### config.mk
export PLATFORM = asap7
export DESIGN_NAME = adder_arbiter
export DESIGN_NICKNAME = d
export VERILOG_FILES = /design/src/rtl/alu_pkg.sv /design/src/rtl/adder_arbiter_adder.sv /design/src/rtl/adder_arbiter.sv
export SDC_FILE = /design/constraint.sdc
export NUM_CORES = 1
export LEC_CHECK = 0
export BUFFER_PORTS_ARGS = -buffer_cell BUFx2_ASAP7_75t_R
export CAP_MARGIN = 20
export CORE_UTILIZATION = 55
export CORNER = BC
export DETAILED_ROUTE_END_ITERATION = 10
export HOLD_SLACK_MARGIN = 10.0
export PLACE_DENSITY = 0.8
export SLEW_MARGIN = 20
export SYNTH_ARGS = -nofsm -noshare
export SYNTH_HDL_FRONTEND = slang
export SYNTH_SLANG_ARGS = --single-unit
### constraint.sdc
# times in ps, capacitances in fF
create_clock -name clock -period 785 [get_ports clock]
set_input_delay 157 -clock clock [delete_from_list [all_inputs] [get_ports clock]]
set_output_delay 157 -clock clock [all_outputs]
set_load 3 [all_outputs]
### src/rtl/alu_pkg.sv
// Shared definitions for the two-requester add/sub arbiter.
// Latency: n/a (types and constants only).
// Backpressure: n/a.
package alu_pkg;

    typedef enum logic [1:0] {
        IDLE = 2'd0,
        CALC = 2'd1,
        DONE = 2'd2
    } state_t;

    localparam logic REQ_ID0 = 1'b0;
    localparam logic REQ_ID1 = 1'b1;

endpackage

### src/rtl/adder_arbiter_adder.sv
// Combinational two's-complement adder/subtractor, subtraction as a + ~b + 1.
// Latency: 0 cycles (pure combinational).
// Backpressure: none.
module adder_arbiter_adder #(
    parameter int WIDTH = 32
) (
    input  logic [WIDTH-1:0] a,
    input  logic [WIDTH-1:0] b,
    input  logic             subtract,
    output logic [WIDTH-1:0] result
);

    logic [WIDTH-1:0] b_eff;
    logic [WIDTH-1:0] carry_in;

    assign b_eff    = subtract ? ~b : b;
    assign carry_in = {{(WIDTH-1){1'b0}}, subtract};
    assign result   = a + b_eff + carry_in;

endmodule

### src/rtl/adder_arbiter.sv
// Two requesters share one adder; round-robin grant, result held until consumed.
// Latency: ready cycle -> resp_valid two cycles later; one op per 3 cycles at best.
// Backpressure: DONE holds result/overflow until resp_ready; readies low outside IDLE.
module adder_arbiter
    import alu_pkg::*;
#(
    parameter int WIDTH = 32
) (
    input  logic             clock,
    input  logic             reset_n,
    input  logic             req0_valid,
    input  logic [WIDTH-1:0] req0_a,
    input  logic [WIDTH-1:0] req0_b,
    input  logic             req0_sub,
    output logic             req0_ready,
    input  logic             req1_valid,
    input  logic [WIDTH-1:0] req1_a,
    input  logic [WIDTH-1:0] req1_b,
    input  logic             req1_sub,
    output logic             req1_ready,
    output logic             resp0_valid,
    output logic             resp1_valid,
    input  logic             resp_ready,
    output logic [WIDTH-1:0] result,
    output logic             overflow
);

    state_t           state_q, state_d;
    logic [WIDTH-1:0] a_q, a_d;
    logic [WIDTH-1:0] b_q, b_d;
    logic             sub_q, sub_d;
    logic             owner_q, owner_d;
    logic             last_q, last_d;
    logic [WIDTH-1:0] result_q, result_d;
    logic             ovf_q, ovf_d;

    logic [WIDTH-1:0] sum;
    logic [WIDTH-1:0] b_eff;
    logic             ovf_calc;
    logic             gnt;

    adder_arbiter_adder #(
        .WIDTH(WIDTH)
    ) u_adder (
        .a       (a_q),
        .b       (b_q),
        .subtract(sub_q),
        .result  (sum)
    );

    // Overflow: operands of equal sign producing a result of the other sign.
    assign b_eff    = sub_q ? ~b_q : b_q;
    assign ovf_calc = (a_q[WIDTH-1] == b_eff[WIDTH-1]) && (sum[WIDTH-1] != a_q[WIDTH-1]);

    // Grant choice: contention goes to whoever was not served last.
    always_comb begin
        gnt = REQ_ID0;
        if (req0_valid && req1_valid) begin
            gnt = (last_q == REQ_ID1) ? REQ_ID0 : REQ_ID1;
        end else if (req1_valid) begin
            gnt = REQ_ID1;
        end
    end

    // Next-state, operand capture and handshake outputs.
    always_comb begin
        state_d    = state_q;
        a_d        = a_q;
        b_d        = b_q;
        sub_d      = sub_q;
        owner_d    = owner_q;
        last_d     = last_q;
        result_d   = result_q;
        ovf_d      = ovf_q;
        req0_ready = 1'b0;
        req1_ready = 1'b0;
        case (state_q)
            IDLE: begin
                if (req0_valid || req1_valid) begin
                    owner_d    = gnt;
                    last_d     = gnt;
                    a_d        = (gnt == REQ_ID1) ? req1_a   : req0_a;
                    b_d        = (gnt == REQ_ID1) ? req1_b   : req0_b;
                    sub_d      = (gnt == REQ_ID1) ? req1_sub : req0_sub;
                    req0_ready = (gnt == REQ_ID0);
                    req1_ready = (gnt == REQ_ID1);
                    state_d    = CALC;
                end
            end
            CALC: begin
                result_d = sum;
                ovf_d    = ovf_calc;
                state_d  = DONE;
            end
            DONE: begin
                if (resp_ready) begin
                    state_d = IDLE;
                end
            end
            default: state_d = IDLE;
        endcase
    end

    // State registers; reset discards any in-flight operation.
    always_ff @(posedge clock) begin
        if (!reset_n) begin
            state_q  <= IDLE;
            a_q      <= '0;
            b_q      <= '0;
            sub_q    <= 1'b0;
            owner_q  <= REQ_ID0;
            last_q   <= REQ_ID1;
            result_q <= '0;
            ovf_q    <= 1'b0;
        end else begin
            state_q  <= state_d;
            a_q      <= a_d;
            b_q      <= b_d;
            sub_q    <= sub_d;
            owner_q  <= owner_d;
            last_q   <= last_d;
            result_q <= result_d;
            ovf_q    <= ovf_d;
        end
    end

    assign resp0_valid = (state_q == DONE) && (owner_q == REQ_ID0);
    assign resp1_valid = (state_q == DONE) && (owner_q == REQ_ID1);
    assign result      = result_q;
    assign overflow    = ovf_q;

endmodule

==> results.yml, run 1 <==
run_status:
  status: "finished clean"
finish:
  final.fill_count: 1170
  final_cell_mix: "BUFx2 (172), DFFHQNx1 (101), INVx1 (85)"
  fin_util: 0.617
  final_layout_size_suffix_gt1_frac: 0.522
  syn_to_final_growth_pct: 9.68
  nets: 1218
  diodes: 0
  final_common_cell: "BUFx2"
  fin_area_um2: 134
pwr:
  p_leak_nw: 88.5
  seq_power_share: 0.348
  combPwrFrac: 0.483
  irDropWorstVdd_v: 0.00151
  p_clk_frac: 0.170
  p_sw_mw: 0.275
  internal_power_mw: 0.482
  powerDensity_mw_per_mm2: 5660
  power.share.switching: 0.363
timing:
  fin_crit_sh: 0.641
  tns_ps: 0
  tightest_slew_ps: 181
  final-max-slew-violation-count: 0
  period_minus_slack_ps: 503
  setup_ws_ps: 282
  rsz0062_at_grt: "false"
  fin_skew_ps: 4.74
  max_freq_ghz: 1.99
  holdWs_ps: 48.6
  hold_viol_final: 0
  slew_headroom: 0.435
  finalSetupViolations: 0
die:
  die_h_um: 16.9
  core-area_um2: 217
  start_util: 0.563
  die-area_um2: 285
  die_x_um: 16.9
  io_pins: 172
  num_rows: 54
worst_setup_path:
  reg2reg_slack_ps: 377
  arrival_ps: 346
  crit_fanout: 46
  crit_type: "input pin to primary output"
  r2r_end: "result[28]"
  critPathRequiredTime_ps: 628
  cp-start-kind: "input pin"
  crit_path_end_kind: "primary output"
  ff2ff_path_depth: 9
  r2r-start: "sub_q"
hold_path:
  min_path_cells: 2
  worst_hold_startpoint: "result[26]"
  hold_path_class: "register to register"
  whs_endpoint: "result[26]"
clock_network:
  numCtsBuffers: 9
  cts.path.max_buffers: 2
  clk_latency_ps: 52
  ctsHoldBuffers: 0
  root_buffer: "BUFx4"
  htreeDepth: 3
  cts_tree: "built"
  cts.sinks: 102
  path_clk_slew_ps: 24
  postCtsSetupRepairBufs: 0
  post_cts_resized: 0
logic_synthesis:
  seq_area_frac_synth: 0.244
  ys_ff_latch: 102
  synth_fp_nets: 1109
  syn_avg_cell_area_um2: 0.125
  synthCells: 973
  synthFlopType: "DFFHQNx1"
  yosysWarnings: 1
  syn_area_um2: 122
  synthDistinctLibCells: 47
  ys_async_sr_fraction: 0
grt:
  grt_first_pass_wirelength_um: 4020
  grt_max_degree: 63
  grt_pass1_vias: 8272
  grt.overflow.total: 0
  grt_util_all_layers: 0.107
drt:
  wl_um: 2540
  ant_nets: 0
  viasPerCell: 7.77
  vias: 9283
  drtIter0Drc: 300
  dr.pass1.iters: 4
  wl_per_cell_um: 2.13
  drcViolationCount: 0
place:
  post-dp-hpwl_um: 2000
  io_buffer_count: 171
  gp_congestion: 0.570
  place_ws_ps: 287
  place_area_um2: 131
run:
  maxCapViolCount: 0
per-stage QoR:
step | instances | total power, mW
2_1_floorplan | 973 | 0.593
5_1_grt | 1195 | 0.779
3_5_place_dp | 1179 | 0.634
6_report | 1195 | 0.757
4_1_cts | 1195 | 0.757
3_3_place_gp | 1179 | 0.632
final cells by class:
type,instances,area [µm²],area share
timing repair buffer,174,12.7,0.0952
inverter,86,3.78,0.0283
tap,108,3.15,0.0236
clock buffer,11,1.43,0.0107
clock inverter,5,0.802,0.00600
sequential,102,29.8,0.223
multi-input combinational,709,82.0,0.614
power groups by stage:
stage	combinational, mW	sequential [mW]	clock (mW)
after floorplan	0.339	0.254	0
after global placement	0.362	0.270	0
final	0.365	0.263	0.129
after CTS	0.365	0.263	0.130
after global routing	0.379	0.265	0.135
after detailed placement	0.364	0.271	0
state kept, by name, indices dropped and copies added (netlist names):
signal,count
overflow,1
last_q,1
state_q,2
owner_q,1
a_q,32
sub_q,1
b_q,32
result,32
logic make-up (layout without fill, tap and decap cells):
group | after synthesis | after routing | synth area share
compound gates | 325 | 325 | 0.321
xor+xnor | 107 | 107 | 0.142
fa+ha+maj | 3 | 3 | 0.00383
buf+inv | 162 | 276 | 0.0829
flops | 102 | 102 | 0.244
simple gates | 274 | 274 | 0.206
worst max path at each step:
stage	from	endpoint	slack (ps)	cells after the start
after global routing	req0_valid	req0_ready	275	5
after CTS	req0_valid	req0_ready	287	5
after floorplan	req0_valid	req0_ready	394	4
after detailed placement	req0_valid	req0_ready	287	5
final	req1_valid	req0_ready	282	4
after global placement	req1_valid	req0_ready	289	4
per-layer routing:
layer / wire length [µm] / track usage / vias up
M5: 72 / 0.0250 / 0
M1: - / - / 3637
M4: 326 / 0.0373 / 73
M3: 1060 / 0.181 / 592
M7: 0 / 0 / -
M2: 1080 / 0.284 / 4981
M6: 0 / 0 / 0
cells in the mapped netlist, types with 2 or more instances:
library cell,instances,area [µm²]
OAI21x1,12,1.40
OR3x1,53,4.64
BUFx4f,2,0.233
OA221x2,3,0.700
AO32x1,20,2.33
OA21x2,68,6.94
NAND2x1,53,4.64
BUFx2,66,4.81
AO31x2,3,0.700
AND3x1,7,0.612
AO22x1,3,0.394
NOR2x2,2,0.292
OR4x1,6,0.612
NAND3x1,7,1.12
AOI21x1,26,3.03
XNOR2x2,77,12.3
XNOR2x1,12,2.10
BUFx12f,2,0.525
OA211x2,68,7.93
BUFx3,2,0.175
OA22x2,10,1.46
AND4x1,4,0.408
AND2x2,71,6.21
MAJx2,2,0.262
XOR2x2,17,2.73
INVx1,85,3.72
BUFx6f,4,0.583
AO21x1,58,5.07
AO221x1,7,1.02
NOR2x1,49,4.29
OR2x2,18,1.57
OAI22x1,4,0.583
AO222x2,30,5.25
DFFHQNx1,102,29.7
AOI211x1,8,1.40
critical path: stages:
cell and delay (ps):
BUFx2 15, OA21x2 61, AND2x2 60, BUFx2 29
Note: power is estimated with default switching activity, not from simulation.
==> inputs of run 2 (changes only) <==
--- a/config.mk
+++ b/config.mk
@@ -5,13 +5,14 @@
 export SDC_FILE = /design/constraint.sdc
 export NUM_CORES = 1
 export LEC_CHECK = 0
+export ABC_AREA = 1
 export BUFFER_PORTS_ARGS = -buffer_cell BUFx2_ASAP7_75t_R
 export CAP_MARGIN = 20
-export CORE_UTILIZATION = 55
+export CORE_UTILIZATION = 52
 export CORNER = BC
 export DETAILED_ROUTE_END_ITERATION = 10
 export HOLD_SLACK_MARGIN = 10.0
-export PLACE_DENSITY = 0.8
+export PLACE_DENSITY = 0.79
 export SLEW_MARGIN = 20
 export SYNTH_ARGS = -nofsm -noshare
 export SYNTH_HDL_FRONTEND = slang
==> constraint.sdc (replaced) <==
# times in ps, capacitances in fF
create_clock -name clock -period 420 [get_ports clock]
set_input_delay 84 -clock clock [delete_from_list [all_inputs] [get_ports clock]]
set_output_delay 84 -clock clock [all_outputs]
set_load 3 [all_outputs]
==> results.yml, run 2 <==
timing:
  tns_ps: 0
  period_minus_slack_ps: 301
  fin_crit_sh: 0.717
  slew_headroom: 0.377
  fin_skew_ps: 4.07
  finalSetupViolations: 0
  max_freq_ghz: 3.32
  tightest_slew_ps: 199
  final-max-slew-violation-count: 0
  holdWs_ps: 37.4
  hold_viol_final: 0
  rsz0062_at_grt: "false"
drt:
  wl_per_cell_um: 1.96
  wl_um: 2450
  m2_length_um: 1000
  drcViolationCount: 0
  dr.pass1.iters: 4
  drtIter0Drc: 208
  vias: 8330
  wl_m4_um: 285
  viasPerCell: 6.67
  ant_nets: 0
  wl_m3_um: 1070
logic_synthesis:
  post_synth_main_area_contributors: "DFFHQNx1 (25%), XOR2x2 (10%), NOR2x1 (8.5%)"
  syn_avg_cell_area_um2: 0.120
  synth_top_area_frac: 0.252
  synthCells: 983
  synth_fp_nets: 1119
  syn_area_um2: 118
  ys_ff_latch: 102
  post-synth-top-count-cell: "INVx1"
  synthFlopType: "DFFHQNx1"
  ys_async_sr_fraction: 0
  yosysTopAreaCell: "DFFHQNx1"
  yosysWarnings: 1
  yosys-top-cells-count: "INVx1 (124), NOR2x1 (114), DFFHQNx1 (102), OA21x2 (82)"
  seq_area_frac_synth: 0.252
  synthDistinctLibCells: 30
worst_setup_path:
  arrival_ps: 217
  ff2ff_path_depth: 11
  r2r_end: "result[28]"
  cpLargestDelayFamily: "simple AND/OR/NAND/NOR gates"
  cp-start-kind: "register"
  r2r-start: "sub_q"
  cp_num_buf_inv: 2
  critPathRequiredTime_ps: 336
  cp.depth: 5
  crit_slowest_cell: "DFFHQNx1"
  reg2reg_slack_ps: 119
  crit_chain: "NAND2x1, NOR2x2, INVx1, NOR2x1, BUFx2"
  crit_type: "register to primary output"
  crit_fanout: 21
  cpPeakStageDelay_ps: 51
  cp-startpoint: "state_q[0]"
  crit_end: "req0_ready"
  crit_path_end_kind: "primary output"
place:
  gp_congestion: 0.657
  post-dp-hpwl_um: 2050
  io_buffer_count: 171
die:
  die_x_um: 17.1
  start_util: 0.529
  die-area_um2: 291
  io_pins: 172
  num_rows: 55
  die_h_um: 17.1
  core-area_um2: 223
finish:
  nets: 1269
  diodes: 0
  fin_util: 0.602
  syn_to_final_growth_pct: 13.7
  final_common_cell: "BUFx2"
  final_cell_mix: "BUFx2 (171), INVx1 (124), NOR2x1 (113)"
  final_layout_size_suffix_gt1_frac: 0.418
grt:
  grt_max_degree: 75
  grt_util_all_layers: 0.104
  grt.overflow.total: 0
  grt_pass1_vias: 7884
  grt_first_pass_wirelength_um: 3850
clock_network:
  post_cts_resized: 0
  clk_latency_ps: 52
  path_clk_slew_ps: 23
  cts.path.max_buffers: 2
  ctsHoldBuffers: 0
  postCtsSetupRepairBufs: 0
  root_buffer: "BUFx4"
  htreeDepth: 3
  numCtsBuffers: 9
  cts_tree: "built"
  cts.sinks: 102
run_status:
  status: "finished clean"
pwr:
  p_leak_nw: 86.3
  powerDensity_mw_per_mm2: 10500
  p_total_mw: 1.41
  irDropWorstVdd_v: 0.00322
hold_path:
  hold_path_class: "register to register"
  min_path_cells: 1
run:
  maxCapViolCount: 0
[run 2: changes by cell type in the layout (fill, tap and decap cells not counted), sizes merged, moves of 43 or more]
cell	previous run	this run
INV	90	137
XOR2	18	94
XNOR2	89	3
AOI21	26	69
NOR2	51	128
OR3	53	0
OA211	68	1
[run 2: layer usage]
| layer | track usage | vias to the layer above | share of wire |
|---|---|---|---|
| M5 | 0.0264 | 2 | 0.038 |
| M3 | 0.189 | 431 | 0.44 |
| M6 | 0 | 0 | 0 |
| M1 | - | 3438 | - |
| M4 | 0.0453 | 102 | 0.12 |
| M7 | 0 | - | 0 |
| M2 | 0.247 | 4357 | 0.41 |
[run 2: cell families after synthesis]
kind of cell	synth area share
AOI/OAI and AO/OA	0.286
xor gates and xnor gates	0.135
adders and majority gates	0.00173
buffers and inverters	0.0833
DFF	0.252
and+or+nand+nor	0.242
[run 2: layout make-up]
type	instances	area (µm²)
fillers	1170	88.8
multi-input cells	703	78.4
flip-flops and latches	102	29.7
repair buffers	181	13.3
inverters	136	6.12
well taps	110	3.21
clock buffers	13	2.46
clock inverters	3	0.787
[run 2: how the worst min path moves through the flow]
| stage | start | end | slack [ps] |
|---|---|---|---|
| global route | result[1] | result[1] | 39 |
| CTS | result[1] | result[1] | 37 |
| detailed placement | result[1] | result[1] | 37 |
| finish | result[1] | result[1] | 37 |
| floorplan | result[1] | result[1] | 35 |
| global placement | result[1] | result[1] | 37 |
[run 2: stage by stage]
stage	worst slack, ps	cells	instance area (µm²)
floorplan	163	983	118
global placement	123	1232	131
detailed placement	119	1232	131
CTS	120	1248	134
global route	109	1248	134
finish	119	1248	134
[run 2: where the power goes]
| part | switching [mW] | internal (mW) |
|---|---|---|
| combinational | 0.343 | 0.304 |
| sequential | 0.0305 | 0.423 |
| clock | 0.143 | 0.170 |
| total | 0.517 | 0.896 |
==> inputs of run 3 (changes only) <==
--- a/config.mk
+++ b/config.mk
@@ -5,7 +5,7 @@
 export SDC_FILE = /design/constraint.sdc
 export NUM_CORES = 1
 export LEC_CHECK = 0
-export ABC_AREA = 1
+export ABC_AREA = 0
 export BUFFER_PORTS_ARGS = -buffer_cell BUFx2_ASAP7_75t_R
 export CAP_MARGIN = 20
 export CORE_UTILIZATION = 52
==> constraint.sdc (replaced) <==
# times in ps, capacitances in fF
create_clock -name clock -period 250 [get_ports clock]
set_input_delay 50 -clock clock [delete_from_list [all_inputs] [get_ports clock]]
set_output_delay 50 -clock clock [all_outputs]
set_load 3 [all_outputs]
==> results.yml, run 3 (synthesis results as in run 1) <==
worst_setup_path:
  crit_fanout: 5
  crit_path_end_kind: "register"
  arrival_ps: 337
  cp-start-kind: "register"
  crit_type: "register to register"
  critPathRequiredTime_ps: 294
die:
  start_util: 0.527
  io_pins: 172
  die_h_um: 17.3
  die-area_um2: 300
  num_rows: 56
  die_x_um: 17.3
  core-area_um2: 231
pwr:
  irDropWorstVdd_v: 0.00554
  power.share.switching: 0.337
  p_leak_nw: 115
  combPwrFrac: 0.554
  powerDensity_mw_per_mm2: 17800
  internal_power_mw: 1.84
  seq_power_share: 0.280
  p_sw_mw: 0.933
  p_total_mw: 2.77
  p_clk_frac: 0.166
finish:
  final_cell_mix: "BUFx3 (198), BUFx2 (173), DFFHQNx1 (101)"
  final_layout_size_suffix_gt1_frac: 0.609
  final_common_cell: "BUFx3"
  diodes: 0
  nets: 1440
  syn_to_final_growth_pct: 27.5
  final_cell_count_no_fill: 1421
clock_network:
  clk_latency_ps: 53
  root_buffer: "BUFx4"
  path_clk_slew_ps: 24
  cts_tree: "built"
  numCtsBuffers: 9
  htreeDepth: 3
  cts.path.max_buffers: 2
  cts.sinks: 102
place:
  place_ws_ps: -46.2
  dp.cells: 1391
  post-dp-hpwl_um: 2390
  gp_congestion: 0.607
  io_buffer_count: 171
timing:
  fin_skew_ps: 5.39
  tightest_slew_ps: 81.7
  slew_headroom: 0.745
  finalSetupViolations: 27
  fin_crit_sh: 1.17
  final-max-slew-violation-count: 0
  max_freq_ghz: 3.42
  rsz0062_at_grt: "true"
  hold_viol_final: 0
  setup_ws_ps: -42.4
  period_minus_slack_ps: 292
grt:
  grt.overflow.total: 0
  grt_util_all_layers: 0.118
  grt_max_degree: 46
  grt_first_pass_wirelength_um: 4620
  grt_pass1_vias: 9549
run_status:
  violations: "setup timing"
  status: "complete, but fails checks"
hold_path:
  hold_path_class: "input pin to register"
run:
  maxCapViolCount: 0
drt:
  drtIter0Drc: 221
  drcViolationCount: 0
  ant_nets: 0
  wl_um: 2980
  dr.pass1.iters: 4
  viasPerCell: 7.41
  vias: 10523
  wl_per_cell_um: 2.10
## run 3: path summary, 6_finish.rpt
kind / start / end / slack (ps) / depth (start not counted)
worst max register to register: sub_q / result[20] / -42 / 11
worst min register to register: result[26] / result[26] / 46 / 2
worst min-delay path: resp_ready / state_q[1] / 16 / 3
worst max-delay path: sub_q / result[20] / -42 / 11
## run 3: cell type report
class | instances | area [µm²]
multi-input combinational | 710 | 82.7
fill | 1167 | 75.6
timing repair buffer | 395 | 33.6
sequential | 102 | 29.8
inverter | 86 | 3.81
tap | 112 | 3.27
clock buffer | 14 | 2.22
clock inverter | 2 | 0.175
## run 3: power groups by stage
stage / Sequential [mW] / Combinational (mW) / Clock [mW]
3_5_place_dp: 0.799 / 1.49 / 0
2_1_floorplan: 0.798 / 1.07 / 0
4_1_cts: 0.775 / 1.51 / 0.462
3_3_place_gp: 0.798 / 1.48 / 0
5_1_grt: 0.780 / 1.59 / 0.479
6_report: 0.776 / 1.53 / 0.459
## run 3: critical path, cell delays in order (launching register included)
cell and delay, ps:
DFFHQNx2 55, BUFx6f 22, BUFx6f 15, XNOR2x1 17
OR2x2 19, AO32x1 24, AO22x2 23, AO31x2 19
OA221x2 27, OA21x2 22, XOR2x2 24, OA21x2 14
## run 3: through the flow
stage	util	area (µm²)	hold WS [ps]	TNS (ps)
final	0.673	155	15.8	-818
after global routing	0.673	155	12.9	-921
after CTS	0.668	154	14.6	-748
after detailed placement	0.653	151	45.5	-888
after global placement	0.653	151	45.6	-844
after floorplan	-	122	44.2	-857
## run 3: metal layers
layer | up-vias | routed length (µm) | GRT usage
M1 | 4079 | - | -
M2 | 5629 | 1160 | 0.297
M7 | - | 0 | 0
M5 | 0 | 74 | 0.0232
M6 | 0 | 0 | 0
M4 | 92 | 404 | 0.0423
M3 | 723 | 1340 | 0.216
## run 3: what timing repair did
item                                    CTS  global route
endpoints found under the setup margin   27            28
gates cloned                              1             1
pin swaps                                10            25
hold endpoints to repair                  0             0
resized for setup                         8            12
setup buffers                             5             7
hold buffers                              0             0
